### src/rtl/processador_multiciclo_param.sv
// processador_multiciclo_param
// ----------------------------------------------------------------------------
// Parametrised multicycle processor. All datapath traffic goes over a single
// shared bus. Each instruction is sequenced by a 2-bit step counter (T0..T3).
// The datapath holds a register file R0..R(NUM_REGS-1), an accumulator A, a
// result register G and an instruction register IR.
//
// Handshake (valid/ready): Run acts as the "valid" for the instruction word on
// DIN. The core is "ready" only in T0, which is the one step where Run is
// sampled; Run in any other step is ignored. Done is high for exactly one cycle
// per instruction: the step whose closing edge performs the register write.
// With Run held high, the next fetch happens in the cycle right after Done.
//
// Optional feature macro: STATUS_FLAGS_EN. When it is defined, the Flags
// output {Z,N,C} is added and is updated by ALU ops at their T3 write edge.
//
// Ports:
//   Clock     in   1       rising-edge clock
//   Resetn    in   1       asynchronous active-low reset
//   DIN       in   DATA_W  instruction word (T0), mvi immediate (T1)
//   Run       in   1       start request, sampled only in T0
//   Done      out  1       final step of the current instruction
//   BusWires  out  DATA_W  shared bus value
//   Flags     out  3       {Z,N,C} (STATUS_FLAGS_EN only)
// ----------------------------------------------------------------------------
module processador_multiciclo_param #(
    parameter int DATA_W     = 16,
    parameter int REG_ADDR_W = 3
) (
    input  logic              Clock,
    input  logic              Resetn,
    input  logic [DATA_W-1:0] DIN,
    input  logic              Run,
    output logic              Done,
    output logic [DATA_W-1:0] BusWires
`ifdef STATUS_FLAGS_EN
    ,
    output logic [2:0]        Flags
`endif
);

    localparam int IW       = 3 + 2 * REG_ADDR_W;
    localparam int NUM_REGS = 2 ** REG_ADDR_W;

    generate
        if (DATA_W < IW) begin : g_bad_cfg
            $error("DATA_W must be at least 3 + 2*REG_ADDR_W");
        end
    endgenerate

    typedef enum logic [1:0] {T0, T1, T2, T3} tstep_e;
    typedef enum logic [2:0] {
        OP_MV, OP_MVI, OP_ADD, OP_SUB, OP_AND, OP_OR, OP_SLT, OP_NOP
    } op_e;

    tstep_e              tstep_q;
    logic [IW-1:0]       ir_q;
    logic [DATA_W-1:0]   a_q;
    logic [DATA_W-1:0]   g_q;
    logic [DATA_W-1:0]   regs_q [NUM_REGS];

    op_e                   op;
    logic [REG_ADDR_W-1:0] rx;
    logic [REG_ADDR_W-1:0] ry;
    logic                  is_alu;
    logic [DATA_W-1:0]     bus_d;
    logic [DATA_W-1:0]     alu_d;

    assign op     = op_e'(ir_q[IW-1 -: 3]);
    assign rx     = ir_q[2*REG_ADDR_W-1 -: REG_ADDR_W];
    assign ry     = ir_q[REG_ADDR_W-1:0];
    assign is_alu = (op != OP_MV) && (op != OP_MVI) && (op != OP_NOP);

    // Bus source for the current step; undriven steps (T0, nop) read as 0.
    always_comb begin
        bus_d = '0;
        case (tstep_q)
            T1: begin
                case (op)
                    OP_MV:   bus_d = regs_q[ry];
                    OP_MVI:  bus_d = DIN;
                    OP_NOP:  bus_d = '0;
                    default: bus_d = regs_q[rx];
                endcase
            end
            T2:      if (is_alu) bus_d = regs_q[ry];
            T3:      if (is_alu) bus_d = g_q;
            default: bus_d = '0;
        endcase
    end

    assign BusWires = bus_d;
    assign Done     = ((tstep_q == T1) && !is_alu) || ((tstep_q == T3) && is_alu);

    // ALU: A is the left operand, the bus (Ry during T2) the right one.
    always_comb begin
        alu_d = '0;
        case (op)
            OP_ADD:  alu_d = a_q + bus_d;
            OP_SUB:  alu_d = a_q - bus_d;
            OP_AND:  alu_d = a_q & bus_d;
            OP_OR:   alu_d = a_q | bus_d;
            OP_SLT:  alu_d = {{(DATA_W-1){1'b0}}, ($signed(a_q) < $signed(bus_d))};
            default: alu_d = '0;
        endcase
    end

`ifdef STATUS_FLAGS_EN
    logic [2:0] flags_q;
    logic       carry_d;

    // Carry is recovered from G and A in T3 so no wide sum has to be kept:
    // an add overflowed iff the wrapped result is below A; a sub did not
    // borrow iff the result does not exceed A.
    always_comb begin
        carry_d = 1'b0;
        case (op)
            OP_ADD:  carry_d = (g_q < a_q);
            OP_SUB:  carry_d = (g_q <= a_q);
            default: carry_d = 1'b0;
        endcase
    end

    assign Flags = flags_q;
`endif

    always_ff @(posedge Clock or negedge Resetn) begin
        if (!Resetn) begin
            tstep_q <= T0;
            ir_q    <= '0;
            a_q     <= '0;
            g_q     <= '0;
            for (int i = 0; i < NUM_REGS; i++) regs_q[i] <= '0;
`ifdef STATUS_FLAGS_EN
            flags_q <= '0;
`endif
        end else begin
            case (tstep_q)
                T0: begin
                    if (Run) begin
                        ir_q    <= DIN[IW-1:0];
                        tstep_q <= T1;
                    end
                end
                T1: begin
                    if (is_alu) begin
                        a_q     <= bus_d;
                        tstep_q <= T2;
                    end else begin
                        if (op != OP_NOP) regs_q[rx] <= bus_d;
                        tstep_q <= T0;
                    end
                end
                T2: begin
                    g_q     <= alu_d;
                    tstep_q <= T3;
                end
                T3: begin
                    regs_q[rx] <= bus_d;
`ifdef STATUS_FLAGS_EN
                    flags_q <= {(g_q == '0), g_q[DATA_W-1], carry_d};
`endif
                    tstep_q <= T0;
                end
                default: tstep_q <= T0;
            endcase
        end
    end

endmodule

### config.mk
export PLATFORM = ihp-sg13g2
export DESIGN_NAME = processador_multiciclo_param
export DESIGN_NICKNAME = d
export VERILOG_FILES = /design/src/rtl/processador_multiciclo_param.sv
export SDC_FILE = /design/constraint.sdc
export NUM_CORES = 1
export LEC_CHECK = 0
export ABC_CLOCK_PERIOD_IN_PS = 2900
export BUFFER_PORTS_ARGS = -buffer_cell sg13g2_buf_2
export CORE_MARGIN = 20
export CORE_UTILIZATION = 35
export DETAILED_ROUTE_END_ITERATION = 7
export GPL_ROUTABILITY_DRIVEN = 0
export PLACE_DENSITY = 0.47
export SLEW_MARGIN = 20
export SYNTH_ARGS = -nofsm -noshare
export SYNTH_HDL_FRONTEND = slang
export SYNTH_SLANG_ARGS = --single-unit
export TNS_END_PERCENT = 1
### constraint.sdc
create_clock -name Clock -period 2.9 [get_ports Clock]
set_input_delay 0.87 -clock Clock [delete_from_list [all_inputs] [get_ports Clock]]
set_output_delay 0.87 -clock Clock [all_outputs]
set_load 0.05 [all_outputs]
Word-level counts from Yosys, hierarchy flattened. Index checks and enable logic that the tools add are counted.

$add $sub $neg: 2. Equality and inequality tests: 15. Order comparisons: 4. Muxes and demuxes: 20. Reductions and logical operators: 14. Bitwise operators: 4.

Operators by type and width (count): two-way mux 128 bit (2); case mux 128 bit (2 select lines) (1); bitwise mux 128 bit (1); two-way mux 16 bit (7); binary-select mux 16 bit (select 3 bit) (2); case mux 16 bit (3 select lines) (2); case mux 16 bit (5 select lines) (1); demux 16 bit (select 3 bit) (1); adder 16 bit (1); AND 16 bit (1); < comparator 16 bit (1); OR 16 bit (1); subtractor 16 bit (1); equality test 3 bit (second input constant) (4); greater-or-equal comparator 4 bit (second input constant) (2); inverter 3 -> 4 bit (2); case mux 2 bit (4 select lines) (1); equality test 3 x 2 -> 1 bit (second input constant) (2); logical AND 1 bit (5); equality test 2 bit (second input constant) (2); < comparator 4 x 1 -> 1 bit (second input constant) (1); two-way mux 2 bit (2); != test 2 bit (second input constant) (2); AND reduction 2 bit (2); 12 further kinds (12).

Bits in registers: 171. Input bits: 19.

Depth between registers and ports, before layout. Gate-level depths: netlist of the first run.

Depth after elaboration: 10. Depth in mapped cells: 21. Depth with buffers taken out: 15.

Least setup slack after synthesis of the first run. Ideal clock, no wire load.

Path type: input port to flip-flop. From: in DIN[2]. To: reg g_q[14]. Library setup time: 0.138 ns. Cell stages on the path: 14. Slack: 0.155 ns. Arrival time: 2.607 ns. Cell sequence: and2_1 nor4_2 buf_2 inv_1 a21oi_1 a21o_1 a21oi_1 a221oi_1 buf_2 o21ai_1 nand4_1 o21ai_1 or3_1 a221oi_1.

Cells in the longest elaborated chain, start to end: 4.

RTL lines: start, declared (RTL line 32) `input logic [DATA_W-1:0] DIN,`; case mux 16 bit (3 select lines) (*) (RTL line 79) `case (op)`; case mux 16 bit (3 select lines) (*) (RTL line 77) `case (tstep_q)`; net BusWires[2] (RTL line 35) `output logic [DATA_W-1:0] BusWires`; subtractor 16 bit or adder 16 bit (tied branches) (RTL line 100, 99); case mux 16 bit (5 select lines) (*) (RTL line 98) `case (op)`; end signal, assigned (RTL line 155) `g_q <= alu_d;`; end, declared (RTL line 59) `logic [DATA_W-1:0] g_q;`.

Mark *: on every way through the listed nets, which the timed path passes. The rest lies on a longest branch. A chain may end at the register's enable or synchronous reset.

Worst setup path after layout of the first run.
From: reg ir_q[5]. To: reg g_q[14].

Cells in the longest elaborated chain, start to end: 8.

RTL lines: start, declared (RTL line 57) `logic [IW-1:0] ir_q;`; start signal, assigned (RTL line 141) `ir_q <= DIN[IW-1:0];`; inverter 3 -> 4 bit (implied by the code) (*) (RTL line 83) `default: bus_d = regs_q[rx];`; binary-select mux 16 bit (select 3 bit) (*) (RTL line 83); two-way mux 16 bit (implied by the code) (*) (2 in series) (RTL line 83); case mux 16 bit (3 select lines) (*) (RTL line 79); case mux 16 bit (3 select lines) (*) (RTL line 77); subtractor 16 bit, or another cell as far along (RTL line 100) `OP_SUB: alu_d = a_q - bus_d;`; case mux 16 bit (5 select lines) (*) (RTL line 98).

Every way passes the cells marked *; elsewhere a longest branch is shown, timed or not. The select of a mux whose other input is x is not followed.

==> flow_summary.html, run 1 <==
<table>
<tr><th>Metric</th><th>Value</th></tr>
<tr><th colspan="2">Yosys</th></tr>
<tr><td>Post-synth top flop</td><td>dfrbpq_1</td></tr>
<tr><td>Total number of yosys warnings</td><td>1</td></tr>
<tr><td>Number of nets produced by synthesis</td><td>1,227</td></tr>
<tr><td>Post-synth design cell area</td><td>19,570 um2</td></tr>
<tr><td>Cell types occupying the most area after synthesis</td><td>dfrbpq_1 43%, mux4_1 9.5%, a21oi_1 6.8%</td></tr>
<tr><td>Mapped Avg Cell Area</td><td>16.20 um2</td></tr>
<tr><td>Number of register bits inferred by synthesis</td><td>approximately 170</td></tr>
<tr><td>Unique cell type count in the Yosys netlist</td><td>35</td></tr>
<tr><td>Cell count after synthesis</td><td>~1,200</td></tr>
<tr><td>Top-area cell type share of the netlist area</td><td>a little over two fifths</td></tr>
<tr><td>Sequential cell area fraction in the yosys report</td><td>between 40% and 50%</td></tr>
<tr><td>Library cell with the largest summed area after synthesis</td><td>dfrbpq_1</td></tr>
<tr><th colspan="2">Drt</th></tr>
<tr><td>Routed length on Metal2</td><td>23,310 um</td></tr>
<tr><td>Initial detailed-routing violation count</td><td>roughly 450</td></tr>
<tr><td>DRC errors left</td><td>0</td></tr>
<tr><td>Length of routed Metal3 wiring</td><td>between 20,000 and 25,000 um</td></tr>
<tr><td>Routed wire length per instance</td><td>between 30 and 40 um</td></tr>
<tr><td>Number of detailed-routing iterations run before antenna repair</td><td>5</td></tr>
<tr><td>Routed wire length</td><td>approximately 47,000 um</td></tr>
<tr><td>Number of antenna-violating nets in the routed design</td><td>0</td></tr>
<tr><td>Vias per Instance</td><td>approximately 6.6</td></tr>
<tr><td>Total via count in the routed design</td><td>about 9,700</td></tr>
<tr><td>DR WL Metal4</td><td>1150 um</td></tr>
<tr><th colspan="2">Floorplanning</th></tr>
<tr><td>I/O pin total</td><td>36</td></tr>
<tr><td>Horizontal die dimension</td><td>276.4 um</td></tr>
<tr><td>Die height</td><td>276.4 um</td></tr>
<tr><td>Number of core rows</td><td>between 60 and 70</td></tr>
<tr><td>N_taps</td><td>0</td></tr>
<tr><td>Core box area</td><td>between 50,000 and 60,000 um2</td></tr>
<tr><td>Die outline area</td><td>~76,000 um2</td></tr>
<tr><td>Starting utilization of the core area</td><td>a little over a third</td></tr>
<tr><th colspan="2">Worst setup path</th></tr>
<tr><td>Worst-path maximum fanout</td><td>4</td></tr>
<tr><td>Classification of the worst setup path</td><td>reg -&gt; reg</td></tr>
<tr><td>Arr. time, crit path</td><td>around 3.0 ns</td></tr>
<tr><td>Endpoint type of the worst setup path</td><td>flip-flop</td></tr>
<tr><td>Type of element launching the critical path</td><td>flip-flop</td></tr>
<tr><td>Required time of the critical path</td><td>3.13 ns</td></tr>
<tr><td>Register-to-register setup slack</td><td>between 0.1 and 0.15 ns</td></tr>
<tr><th colspan="2">GRT</th></tr>
<tr><td>Pin count of the biggest net entering global routing</td><td>17</td></tr>
<tr><td>Initial antenna violation count</td><td>0</td></tr>
<tr><td>Number of global-route vias before repair</td><td>approximately 10,000</td></tr>
<tr><td>Wire length of the first global-routing pass</td><td>between 70,000 and 80,000 um</td></tr>
<tr><td>GRT Residual Overflow</td><td>0</td></tr>
<tr><td>Total track usage</td><td>8.059%</td></tr>
<tr><th colspan="2">Placed design</th></tr>
<tr><td>Post-Place Cell Area</td><td>approximately 21,000 um2</td></tr>
<tr><td>Half-perimeter wire length of the detailed placement result</td><td>36,350 um</td></tr>
<tr><td>Cell Count Post-Placement</td><td>approximately 1,400</td></tr>
<tr><td># port buffers</td><td>35</td></tr>
<tr><th colspan="2">STA</th></tr>
<tr><td>Final hold violation count</td><td>0</td></tr>
<tr><td>RSZ-0062 raised after global routing</td><td>true</td></tr>
<tr><td>Fmax achieved</td><td>around 360 MHz</td></tr>
<tr><td>Clock Skews</td><td>approximately 0.0051 ns</td></tr>
<tr><td>Least-Margin Pin Slew</td><td>approximately 0.8 ns</td></tr>
<tr><td>Headroom to the max-slew limit</td><td>around two thirds</td></tr>
<tr><td>Final period utilization</td><td>between 90% and 100%</td></tr>
<tr><td>Total count of max-transition violations in the final report</td><td>0</td></tr>
<tr><td>Period minus WS final</td><td>approximately 2.8 ns</td></tr>
<tr><td>Setup tns final</td><td>0 ns</td></tr>
<tr><td>Setup violators final</td><td>0</td></tr>
<tr><td>Max-fanout violation count</td><td>1</td></tr>
<tr><th colspan="2">CTS</th></tr>
<tr><td>Post-CTS Hold Buffers</td><td>0</td></tr>
<tr><td>Root Buffer</td><td>buf_8</td></tr>
<tr><td>Clock transition time at the flip-flop clock pins of the worst setup and hold paths</td><td>around 0.03 ns</td></tr>
<tr><td>CTS tree</td><td>built</td></tr>
<tr><td>Num CTS Buffers</td><td>~50</td></tr>
<tr><td>Maximum root-to-sink buffer count</td><td>3</td></tr>
<tr><td>Count of clock tree sinks</td><td>roughly 170</td></tr>
<tr><td>Deepest level of the CTS H-tree</td><td>5</td></tr>
<tr><td>Clock insertion delay at the later pin of the skew report</td><td>about 0.38 ns</td></tr>
<tr><th colspan="2">Cells and area</th></tr>
<tr><td>Final non-filler cell area</td><td>~23,000 um2</td></tr>
<tr><td>Number of nets in the layout</td><td>about 1,500</td></tr>
<tr><td>Antenna Diode Count</td><td>0</td></tr>
<tr><td>P&amp;R area growth vs syn</td><td>17.11%</td></tr>
<tr><td>Non-filler instance count after layout</td><td>1,460</td></tr>
<tr><td>Most frequent standard cell in the layout excluding fill and tap cells</td><td>buf_1</td></tr>
<tr><td>Final Core Density</td><td>between 40% and 50%</td></tr>
<tr><td>Most frequent cells in the layout</td><td>219 x buf_1, 168 x nor2_1, 167 x dfrbpq_1</td></tr>
<tr><td>Share of post-route cells with drive strength above 1</td><td>about an eighth</td></tr>
<tr><th colspan="2">Job</th></tr>
<tr><td>Max-cap check violation count</td><td>0</td></tr>
<tr><th colspan="2">Outcome</th></tr>
<tr><td>Failing checks</td><td>max-fanout violations</td></tr>
<tr><td>Result of the run</td><td>finished with violations</td></tr>
<tr><th colspan="2">Hold path</th></tr>
<tr><td>Path class of the lowest-slack min-delay path</td><td>reg -&gt; reg</td></tr>
</table>
[worst max-delay path, stage by stage, from the launching register on]
cell and delay [ns]:
dfrbpq_2 0.22, buf_1 0.09, mux2_1 0.16, mux4_1 0.19, a21o_1 0.15, buf_2 0.10
a221oi_1 0.18, nand3_1 0.14, buf_4 0.11, a21oi_2 0.08, nand3_1 0.09, a22oi_1 0.16
a221oi_1 0.11, buf_2 0.11, a221oi_1 0.20, nor2b_1 0.08, buf_1 0.10, nand2b_1 0.05
o21ai_1 0.07, or3_1 0.14, a221oi_1 0.13
[final cells by class]
type                            count  area [um2]
Fill cell                        3381       31540
Multi-Input combinational cell    862        9867
Sequential cell                   171        8384
Timing Repair Buffer              314        2801
Clock buffer                       49        1504
Inverter                           53       297.6
Clock inverter                     11       59.88
[state kept, by name, summed over array words and instances (netlist names)]
signal and cells:
ir_q 9, a_q 16, tstep_q 2, g_q 16
regs_q 128
[cells by family (layout without fill, tap and decap cells)]
family,Yosys count,count (layout),share of synthesized area (%)
compound gates,345,345,17.62
simple gates,396,396,16.65
mux,96,96,13.90
xor+xnor,25,25,1.855
flops,171,171,42.82
buf+inv,175,427,7.159
[cells in the mapped netlist, types with 5 or more instances]
cell type,instances
a21o_1,24
a21oi_1,147
a21oi_2,5
a221oi_1,26
a22oi_1,35
and2_1,21
and3_1,16
buf_1,79
buf_2,27
buf_4,10
buf_8,6
dfrbpq_1,171
inv_1,51
mux2_1,47
mux4_1,49
nand2_1,92
nand2b_1,17
nand3_1,17
nand4_1,10
nor2_1,173
nor2b_1,12
nor3_1,20
o21ai_1,108
xnor2_1,16
xor2_1,9
[layer usage]
layer	part of all wire [%]	global-route usage [%]	vias to the layer above
Metal5	0	0	-
Metal4	2.5	0	0
Metal3	48	13.91	145
Metal2	50	18.79	4586
Metal1	-	-	4934
[final timing paths]
| check | from | endpoint | cells after the start |
|---|---|---|---|
| max in group asynchronous | Resetn | regs_q[113] | 4 |
| hold reg to reg | g_q[8] | g_q[8] | 2 |
| min in group asynchronous | Resetn | regs_q[10] | 1 |
| hold / removal | g_q[8] | g_q[8] | 2 |
| setup reg to reg | ir_q[5] | g_q[14] | 20 |
| setup / recovery | ir_q[5] | g_q[14] | 20 |
[what timing repair did]
item,in CTS,in global routing
setup buffers,0,30
gates resized for setup,26,37
setup endpoints to repair,12,15
pin swaps,3,22
[stage by stage]
stage	hold slack [ns]	setup WS, ns
after floorplan	0.2616	0.1554
after global placement	0.2738	-0.1006
after detailed placement	0.2770	-0.1525
after CTS	0.2853	-0.05849
after global routing	0.2948	-0.07199
final	0.2819	0.1057
Power of run 1 is not shown: default switching activity piles up to over one toggle a cycle in this logic, so the estimate is an artifact.
==> run 2: changes to the inputs <==
Settings changed: CELL_PAD_IN_SITES_DETAIL_PLACEMENT set to 0, CELL_PAD_IN_SITES_GLOBAL_PLACEMENT set to 2, PLACE_DENSITY 0.47 to 0.65.
==> run 2 against run 1 <==
The flow still finishes with violations (max-fanout violations). Die area stayed put. Highest routed layer is now Metal5. Via count is 0.55% lower. Non-clock buffer count is 41 lower. Largest cell class unchanged. Worst setup slack worse by 0.029 ns.
==> flow_summary.html, run 2 (synthesis gave the netlist of run 1 again) <==
<table>
<tr><th>Metric</th><th>Value</th></tr>
<tr><th colspan="2">Outcome</th></tr>
<tr><td>Result of the run</td><td>finished with violations</td></tr>
<tr><td>Failing checks</td><td>max-fanout violations</td></tr>
<tr><th colspan="2">STA</th></tr>
<tr><td>Clock Skews</td><td>0.01000 ns</td></tr>
<tr><td>RSZ-0062 raised after global routing</td><td>true</td></tr>
<tr><td>Final period utilization</td><td>97.37%</td></tr>
<tr><td>Period minus WS final</td><td>~2.8 ns</td></tr>
<tr><td>Final hold violation count</td><td>0</td></tr>
<tr><td>Headroom to the max-slew limit</td><td>about three fifths</td></tr>
<tr><td>Max-fanout violation count</td><td>1</td></tr>
<tr><td>Total count of max-transition violations in the final report</td><td>0</td></tr>
<tr><td>Least-Margin Pin Slew</td><td>0.9586 ns</td></tr>
<tr><td>Setup violators final</td><td>0</td></tr>
<tr><td>Fmax achieved</td><td>around 350 MHz</td></tr>
<tr><td>Worst hold slack</td><td>0.2842 ns</td></tr>
<tr><th colspan="2">Job</th></tr>
<tr><td>Max-cap check violation count</td><td>0</td></tr>
<tr><th colspan="2">Drt</th></tr>
<tr><td>Vias per Instance</td><td>approximately 6.8</td></tr>
<tr><td>Number of detailed-routing iterations run before antenna repair</td><td>7</td></tr>
<tr><td>Total via count in the routed design</td><td>a little under 10,000</td></tr>
<tr><td>Number of antenna-violating nets in the routed design</td><td>0</td></tr>
<tr><td>DRC errors left</td><td>0</td></tr>
<tr><td>Routed wire length per instance</td><td>around 34 um</td></tr>
<tr><td>Routed wire length</td><td>between 40,000 and 50,000 um</td></tr>
<tr><td>Initial detailed-routing violation count</td><td>422</td></tr>
<tr><th colspan="2">Hold path</th></tr>
<tr><td>Path class of the lowest-slack min-delay path</td><td>reg -&gt; reg</td></tr>
<tr><td>Source of the worst hold timing path</td><td>g_q[12]</td></tr>
<tr><th colspan="2">GRT</th></tr>
<tr><td>GRT Residual Overflow</td><td>0</td></tr>
<tr><td>Pin count of the biggest net entering global routing</td><td>17</td></tr>
<tr><td>Initial antenna violation count</td><td>0</td></tr>
<tr><td>Wire length of the first global-routing pass</td><td>73,400 um</td></tr>
<tr><td>Number of global-route vias before repair</td><td>roughly 10,000</td></tr>
<tr><td>Total track usage</td><td>around 8.4%</td></tr>
<tr><th colspan="2">Floorplanning</th></tr>
<tr><td>Core box area</td><td>54,450 um2</td></tr>
<tr><td>N_taps</td><td>0</td></tr>
<tr><td>Number of core rows</td><td>between 60 and 70</td></tr>
<tr><td>Die height</td><td>between 200 and 300 um</td></tr>
<tr><td>Die outline area</td><td>roughly 76,000 um2</td></tr>
<tr><td>I/O pin total</td><td>36</td></tr>
<tr><td>Starting utilization of the core area</td><td>roughly 36%</td></tr>
<tr><td>Horizontal die dimension</td><td>276.4 um</td></tr>
<tr><th colspan="2">Cells and area</th></tr>
<tr><td>Largest registers</td><td>regs_q x128, a_q x16, g_q x16</td></tr>
<tr><td>Most frequent standard cell in the layout excluding fill and tap cells</td><td>buf_1</td></tr>
<tr><td>Fill count</td><td>3,425</td></tr>
<tr><td>Largest register by flop count</td><td>regs_q</td></tr>
<tr><td>Share of post-route cells with drive strength above 1</td><td>between 10% and 20%</td></tr>
<tr><td>Number of nets in the layout</td><td>~1,400</td></tr>
<tr><td>P&amp;R area growth vs syn</td><td>14.80%</td></tr>
<tr><td>Antenna Diode Count</td><td>0</td></tr>
<tr><td>Flip-flop count of the largest register after layout</td><td>~130</td></tr>
<tr><td>Most frequent cells in the layout</td><td>191 x buf_1, 171 x nor2_1, 166 x dfrbpq_1</td></tr>
<tr><th colspan="2">CTS</th></tr>
<tr><td>Num CTS Buffers</td><td>49</td></tr>
<tr><td>Deepest level of the CTS H-tree</td><td>5</td></tr>
<tr><td>Clock transition time at the flip-flop clock pins of the worst setup and hold paths</td><td>approximately 0.030 ns</td></tr>
<tr><td>CTS tree</td><td>built</td></tr>
<tr><td>Clock insertion delay at the later pin of the skew report</td><td>0.38 ns</td></tr>
<tr><td>Count of clock tree sinks</td><td>about 170</td></tr>
<tr><td>Post-CTS Hold Buffers</td><td>0</td></tr>
<tr><td>Maximum root-to-sink buffer count</td><td>3</td></tr>
<tr><td>Root Buffer</td><td>buf_8</td></tr>
<tr><th colspan="2">Worst setup path</th></tr>
<tr><td>Type of element launching the critical path</td><td>flip-flop</td></tr>
<tr><td>Classification of the worst setup path</td><td>reg -&gt; reg</td></tr>
<tr><td>Required time of the critical path</td><td>3.14 ns</td></tr>
<tr><td>Endpoint type of the worst setup path</td><td>flip-flop</td></tr>
<tr><td>First element of the critical path</td><td>ir_q[5]</td></tr>
<tr><td>Worst reg2reg path startpoint</td><td>ir_q[5]</td></tr>
<tr><td>Worst-path maximum fanout</td><td>7</td></tr>
<tr><td>Arr. time, crit path</td><td>3.07 ns</td></tr>
<tr><th colspan="2">Placed design</th></tr>
<tr><td># port buffers</td><td>35</td></tr>
<tr><td>Half-perimeter wire length of the detailed placement result</td><td>roughly 38,000 um</td></tr>
</table>
## run 2: what timing repair did
action / 4_1_cts / 5_1_grt
setup buffers: 4 / 0
endpoints found under the setup margin: 13 / 18
gates cloned: 0 / 0
pin swaps: 3 / 5
gates resized for setup: 21 / 27
## run 2: per-layer routing
layer / GRT usage (%) / up-vias / wire length, um
Metal1: - / 4844 / -
Metal2: 19.67 / 4592 / 24370
Metal3: 14.24 / 171 / 23060
Metal4: 0.1291 / 5 / 1167
Metal5: 0 / - / 25
## run 2: worst paths after layout
| kind | to | depth (start not counted) | slack (ns) |
|---|---|---|---|
| max in group asynchronous | regs_q[17] | 4 | 1.39 |
| min in group asynchronous | regs_q[41] | 1 | 0.77 |
| min reg2reg | g_q[12] | 2 | 0.28 |
| min | g_q[12] | 2 | 0.28 |
| max | g_q[14] | 17 | 0.08 |
| max reg2reg | g_q[14] | 17 | 0.08 |
## run 2: worst max-delay path, cell delays in order, from the launching register on
cell and delay (ns):
dfrbpq_2 0.25, buf_8 0.12, mux2_1 0.16, mux4_1 0.19, a21o_1 0.15, a221oi_1 0.29
or2_1 0.14, a21oi_2 0.09, o21ai_1 0.17, a21o_1 0.13, a21oi_1 0.12, a221oi_1 0.18
buf_2 0.16, o21ai_1 0.12, nand4_1 0.08, o21ai_1 0.07, or3_1 0.16, a221oi_1 0.11
## run 2: layout make-up
cell class	instances	area (um2)	area share [%]
sequential	171	8386	37.33
inverter	53	301.2	1.341
multi-input combinational	862	9830	43.76
clock buffer	49	1504	6.696
timing repair buffer	273	2380	10.60
clock inverter	11	59.88	0.2666
## run 2: per-stage QoR
stage,setup WS (ns),utilization [%],instance area (um2),instances,setup TNS [ns]
after detailed placement,-0.03944,37.97,20680,1355,-0.1280
after floorplan,0.1554,-,19570,1208,0
after CTS,-0.01474,41.04,22350,1419,-0.02164
final,0.07630,41.25,22460,1419,0
after global placement,-0.02110,37.97,20680,1355,-0.04241
after global routing,-0.1035,41.25,22460,1419,-0.7372
Power of run 2 is left out for the same reason.
==> run 3: changes to the inputs <==
Settings changed: CORE_ASPECT_RATIO set to 1.5, PLACE_DENSITY 0.65 to 0.74.
==> run 3 against run 2 <==
The run still ends with max-fanout violations unresolved. Count of clock-buffer cells in the layout unchanged. Critical path depth is 3 higher. Non-clock buffer count rose by 25.
==> flow_summary.html, run 3 (synthesis gave the netlist of run 1 again) <==
<table>
<tr><th>Metric</th><th>Value</th></tr>
<tr><th colspan="2">Outcome</th></tr>
<tr><td>Result of the run</td><td>finished with violations</td></tr>
<tr><td>Failing checks</td><td>max-fanout violations</td></tr>
<tr><th colspan="2">Cells and area</th></tr>
<tr><td>Largest register by flop count</td><td>regs_q</td></tr>
<tr><td>Antenna Diode Count</td><td>0</td></tr>
<tr><td>Most frequent standard cell in the layout excluding fill and tap cells</td><td>buf_1</td></tr>
<tr><td>Fill count</td><td>3,372</td></tr>
<tr><td>Largest registers</td><td>regs_q x128, a_q x16, g_q x16</td></tr>
<tr><td>Area used by multi-input combinational logic</td><td>9854 um2</td></tr>
<tr><td>Flip-flop count of the largest register after layout</td><td>between 100 and 150</td></tr>
<tr><td>P&amp;R area growth vs syn</td><td>19.47%</td></tr>
<tr><td>Share of post-route cells with drive strength above 1</td><td>12.19%</td></tr>
<tr><td>Footprint of the flip-flops and latches</td><td>8386 um2</td></tr>
<tr><td>Number of nets in the layout</td><td>around 1,500</td></tr>
<tr><td>Most frequent cells in the layout</td><td>204 x buf_1, 170 x nor2_1, 166 x dfrbpq_1</td></tr>
<tr><th colspan="2">Worst setup path</th></tr>
<tr><td>Worst-path maximum fanout</td><td>8</td></tr>
<tr><td>Cell repeated most along the worst path</td><td>a221oi_1</td></tr>
<tr><td>Register-to-register setup slack</td><td>roughly 0.13 ns</td></tr>
<tr><td>Endpoint type of the worst setup path</td><td>flip-flop</td></tr>
<tr><td>Reg2reg path depth</td><td>20</td></tr>
<tr><td>Type of element launching the critical path</td><td>flip-flop</td></tr>
<tr><td>Worst reg2reg path startpoint</td><td>ir_q[5]</td></tr>
<tr><td>CP max stage delay</td><td>roughly 0.21 ns</td></tr>
<tr><td>Crit path capture</td><td>g_q[14]</td></tr>
<tr><td>First element of the critical path</td><td>ir_q[5]</td></tr>
<tr><td>RR Endpoint</td><td>g_q[14]</td></tr>
<tr><td>Standard cell with the maximum stage delay on the critical path</td><td>dfrbpq_2</td></tr>
<tr><td>Required time of the critical path</td><td>just over 3 ns</td></tr>
<tr><td>Classification of the worst setup path</td><td>reg -&gt; reg</td></tr>
<tr><td>Arr. time, crit path</td><td>2.92 ns</td></tr>
<tr><td>Crit path cell chain</td><td>buf_8 &gt; mux2_1 &gt; mux4_1 &gt; a21o_1 &gt; buf_2 &gt; a221oi_1 &gt; nand3_1 &gt; buf_4 &gt; a21oi_2 &gt; nand3_1 &gt; a22oi_1 &gt; buf_2 &gt; a221oi_1 &gt; buf_2 &gt; a221oi_1 &gt; nor2b_1 &gt; nand3_1 &gt; o21ai_1 &gt; or3_1 &gt; a221oi_1</td></tr>
<tr><th colspan="2">STA</th></tr>
<tr><td>Period minus WS final</td><td>about 2.8 ns</td></tr>
<tr><td>Final period utilization</td><td>between 90 and 100%</td></tr>
<tr><td>Headroom to the max-slew limit</td><td>between 60% and 70%</td></tr>
<tr><td>Total count of max-transition violations in the final report</td><td>0</td></tr>
<tr><td>Fmax achieved</td><td>between 300 and 400 MHz</td></tr>
<tr><td>Final hold violation count</td><td>0</td></tr>
<tr><td>RSZ-0062 raised after global routing</td><td>true</td></tr>
<tr><td>Setup violators final</td><td>0</td></tr>
<tr><td>Least-Margin Pin Slew</td><td>0.8391 ns</td></tr>
<tr><td>Max-fanout violation count</td><td>1</td></tr>
<tr><td>Clock Skews</td><td>roughly 0.007 ns</td></tr>
<tr><td>Worst hold slack</td><td>roughly 0.28 ns</td></tr>
<tr><th colspan="2">Drt</th></tr>
<tr><td>Routed wire length</td><td>between 40,000 and 50,000 um</td></tr>
<tr><td>Vias per Instance</td><td>just under 7</td></tr>
<tr><td>Number of antenna-violating nets in the routed design</td><td>0</td></tr>
<tr><td>Initial detailed-routing violation count</td><td>approximately 560</td></tr>
<tr><td>Routed wire length per instance</td><td>33.16 um</td></tr>
<tr><td>Number of detailed-routing iterations run before antenna repair</td><td>4</td></tr>
<tr><td>DRC errors left</td><td>0</td></tr>
<tr><td>Total via count in the routed design</td><td>9,898</td></tr>
<tr><th colspan="2">Floorplanning</th></tr>
<tr><td>N_taps</td><td>0</td></tr>
<tr><td>I/O pin total</td><td>36</td></tr>
<tr><td>Horizontal die dimension</td><td>between 200 and 250 um</td></tr>
<tr><td>Starting utilization of the core area</td><td>35.86%</td></tr>
<tr><td>Number of core rows</td><td>75</td></tr>
<tr><td>Die height</td><td>329.6 um</td></tr>
<tr><td>Core box area</td><td>roughly 55,000 um2</td></tr>
<tr><td>Die outline area</td><td>76,810 um2</td></tr>
<tr><th colspan="2">Hold path</th></tr>
<tr><td>Path class of the lowest-slack min-delay path</td><td>reg -&gt; reg</td></tr>
<tr><th colspan="2">GRT</th></tr>
<tr><td>Initial antenna violation count</td><td>0</td></tr>
<tr><td>GRT Residual Overflow</td><td>0</td></tr>
<tr><td>Pin count of the biggest net entering global routing</td><td>17</td></tr>
<tr><td>Total track usage</td><td>under 10%</td></tr>
<tr><td>Number of global-route vias before repair</td><td>about 10,000</td></tr>
<tr><td>Wire length of the first global-routing pass</td><td>71,860 um</td></tr>
<tr><th colspan="2">CTS</th></tr>
<tr><td>Maximum root-to-sink buffer count</td><td>3</td></tr>
<tr><td>Num CTS Buffers</td><td>49</td></tr>
<tr><td>CTS tree</td><td>built</td></tr>
<tr><td>Clock transition time at the flip-flop clock pins of the worst setup and hold paths</td><td>0.02 ns</td></tr>
<tr><td>Root Buffer</td><td>buf_16</td></tr>
<tr><td>Count of clock tree sinks</td><td>approximately 170</td></tr>
<tr><td>Clock insertion delay at the later pin of the skew report</td><td>~0.3 ns</td></tr>
<tr><td>Deepest level of the CTS H-tree</td><td>5</td></tr>
<tr><th colspan="2">Placed design</th></tr>
<tr><td>Half-perimeter wire length of the detailed placement result</td><td>roughly 38,000 um</td></tr>
<tr><td># port buffers</td><td>35</td></tr>
<tr><th colspan="2">Job</th></tr>
<tr><td>Max-cap check violation count</td><td>0</td></tr>
</table>
[run 3: routing by layer]
metal / vias to the layer above / share of wire, % / GRT usage [%] / wire length [um]
Metal2: 4792 / 57 / 22.66 / 27260
Metal5: - / 0.075 / 0 / 36
Metal1: 4903 / - / - / -
Metal3: 200 / 40 / 11.63 / 19110
Metal4: 3 / 3.1 / 0.2390 / 1478
[run 3: worst min-delay path by stage]
stage | startpoint | endpoint | slack (ns) | cells after the start
2_1_floorplan | g_q[2] | g_q[2] | 0.26 | 2
3_3_place_gp | g_q[12] | g_q[12] | 0.27 | 2
3_5_place_dp | g_q[8] | g_q[8] | 0.28 | 2
4_1_cts | g_q[8] | g_q[8] | 0.28 | 2
5_1_grt | g_q[8] | g_q[8] | 0.30 | 2
6_report | g_q[7] | g_q[7] | 0.28 | 2
[run 3: layout make-up]
cell class,count,share of cell area [%]
inverters,53,1.273
multi-input cells,862,42.15
clock buffers,49,9.508
clock inverters,11,0.2561
flip-flops and latches,171,35.87
repair buffers,298,10.94
[run 3: repair_timing]
| action | 4_1_cts | 5_1_grt |
|---|---|---|
| hold buffers | 0 | 0 |
| pin swaps | 2 | 15 |
| setup buffers | 2 | 13 |
| endpoints found under the setup margin | 11 | 18 |
| cloned | 0 | 0 |
| gates resized for setup | 26 | 35 |
| endpoints found under the hold margin | 0 | 0 |
[run 3: critical path: cells and delay by family (launching register included)]
family                 cells  cell delay [ns]
flip-flops                 1             0.21
AO/OA/AOI/OAI              8             0.99
buffers and inverters      5             0.55
AND/OR/NAND/NOR            5             0.54
multiplexers               2             0.36
[run 3: through the flow]
step | cell area, um2 | instances | util (%) | TNS (ns) | setup WS (ns)
after detailed placement | 20750 | 1369 | 38.03 | -0.1119 | -0.05998
after floorplan | 19570 | 1208 | - | 0 | 0.1554
final | 23380 | 1444 | 42.84 | 0 | 0.1310
after CTS | 23130 | 1431 | 42.39 | -0.005968 | -0.005968
after global routing | 23380 | 1444 | 42.84 | -0.1230 | -0.06341
after global placement | 20750 | 1369 | 38.03 | -0.1649 | -0.05389
Power of run 3 is left out for the same reason.
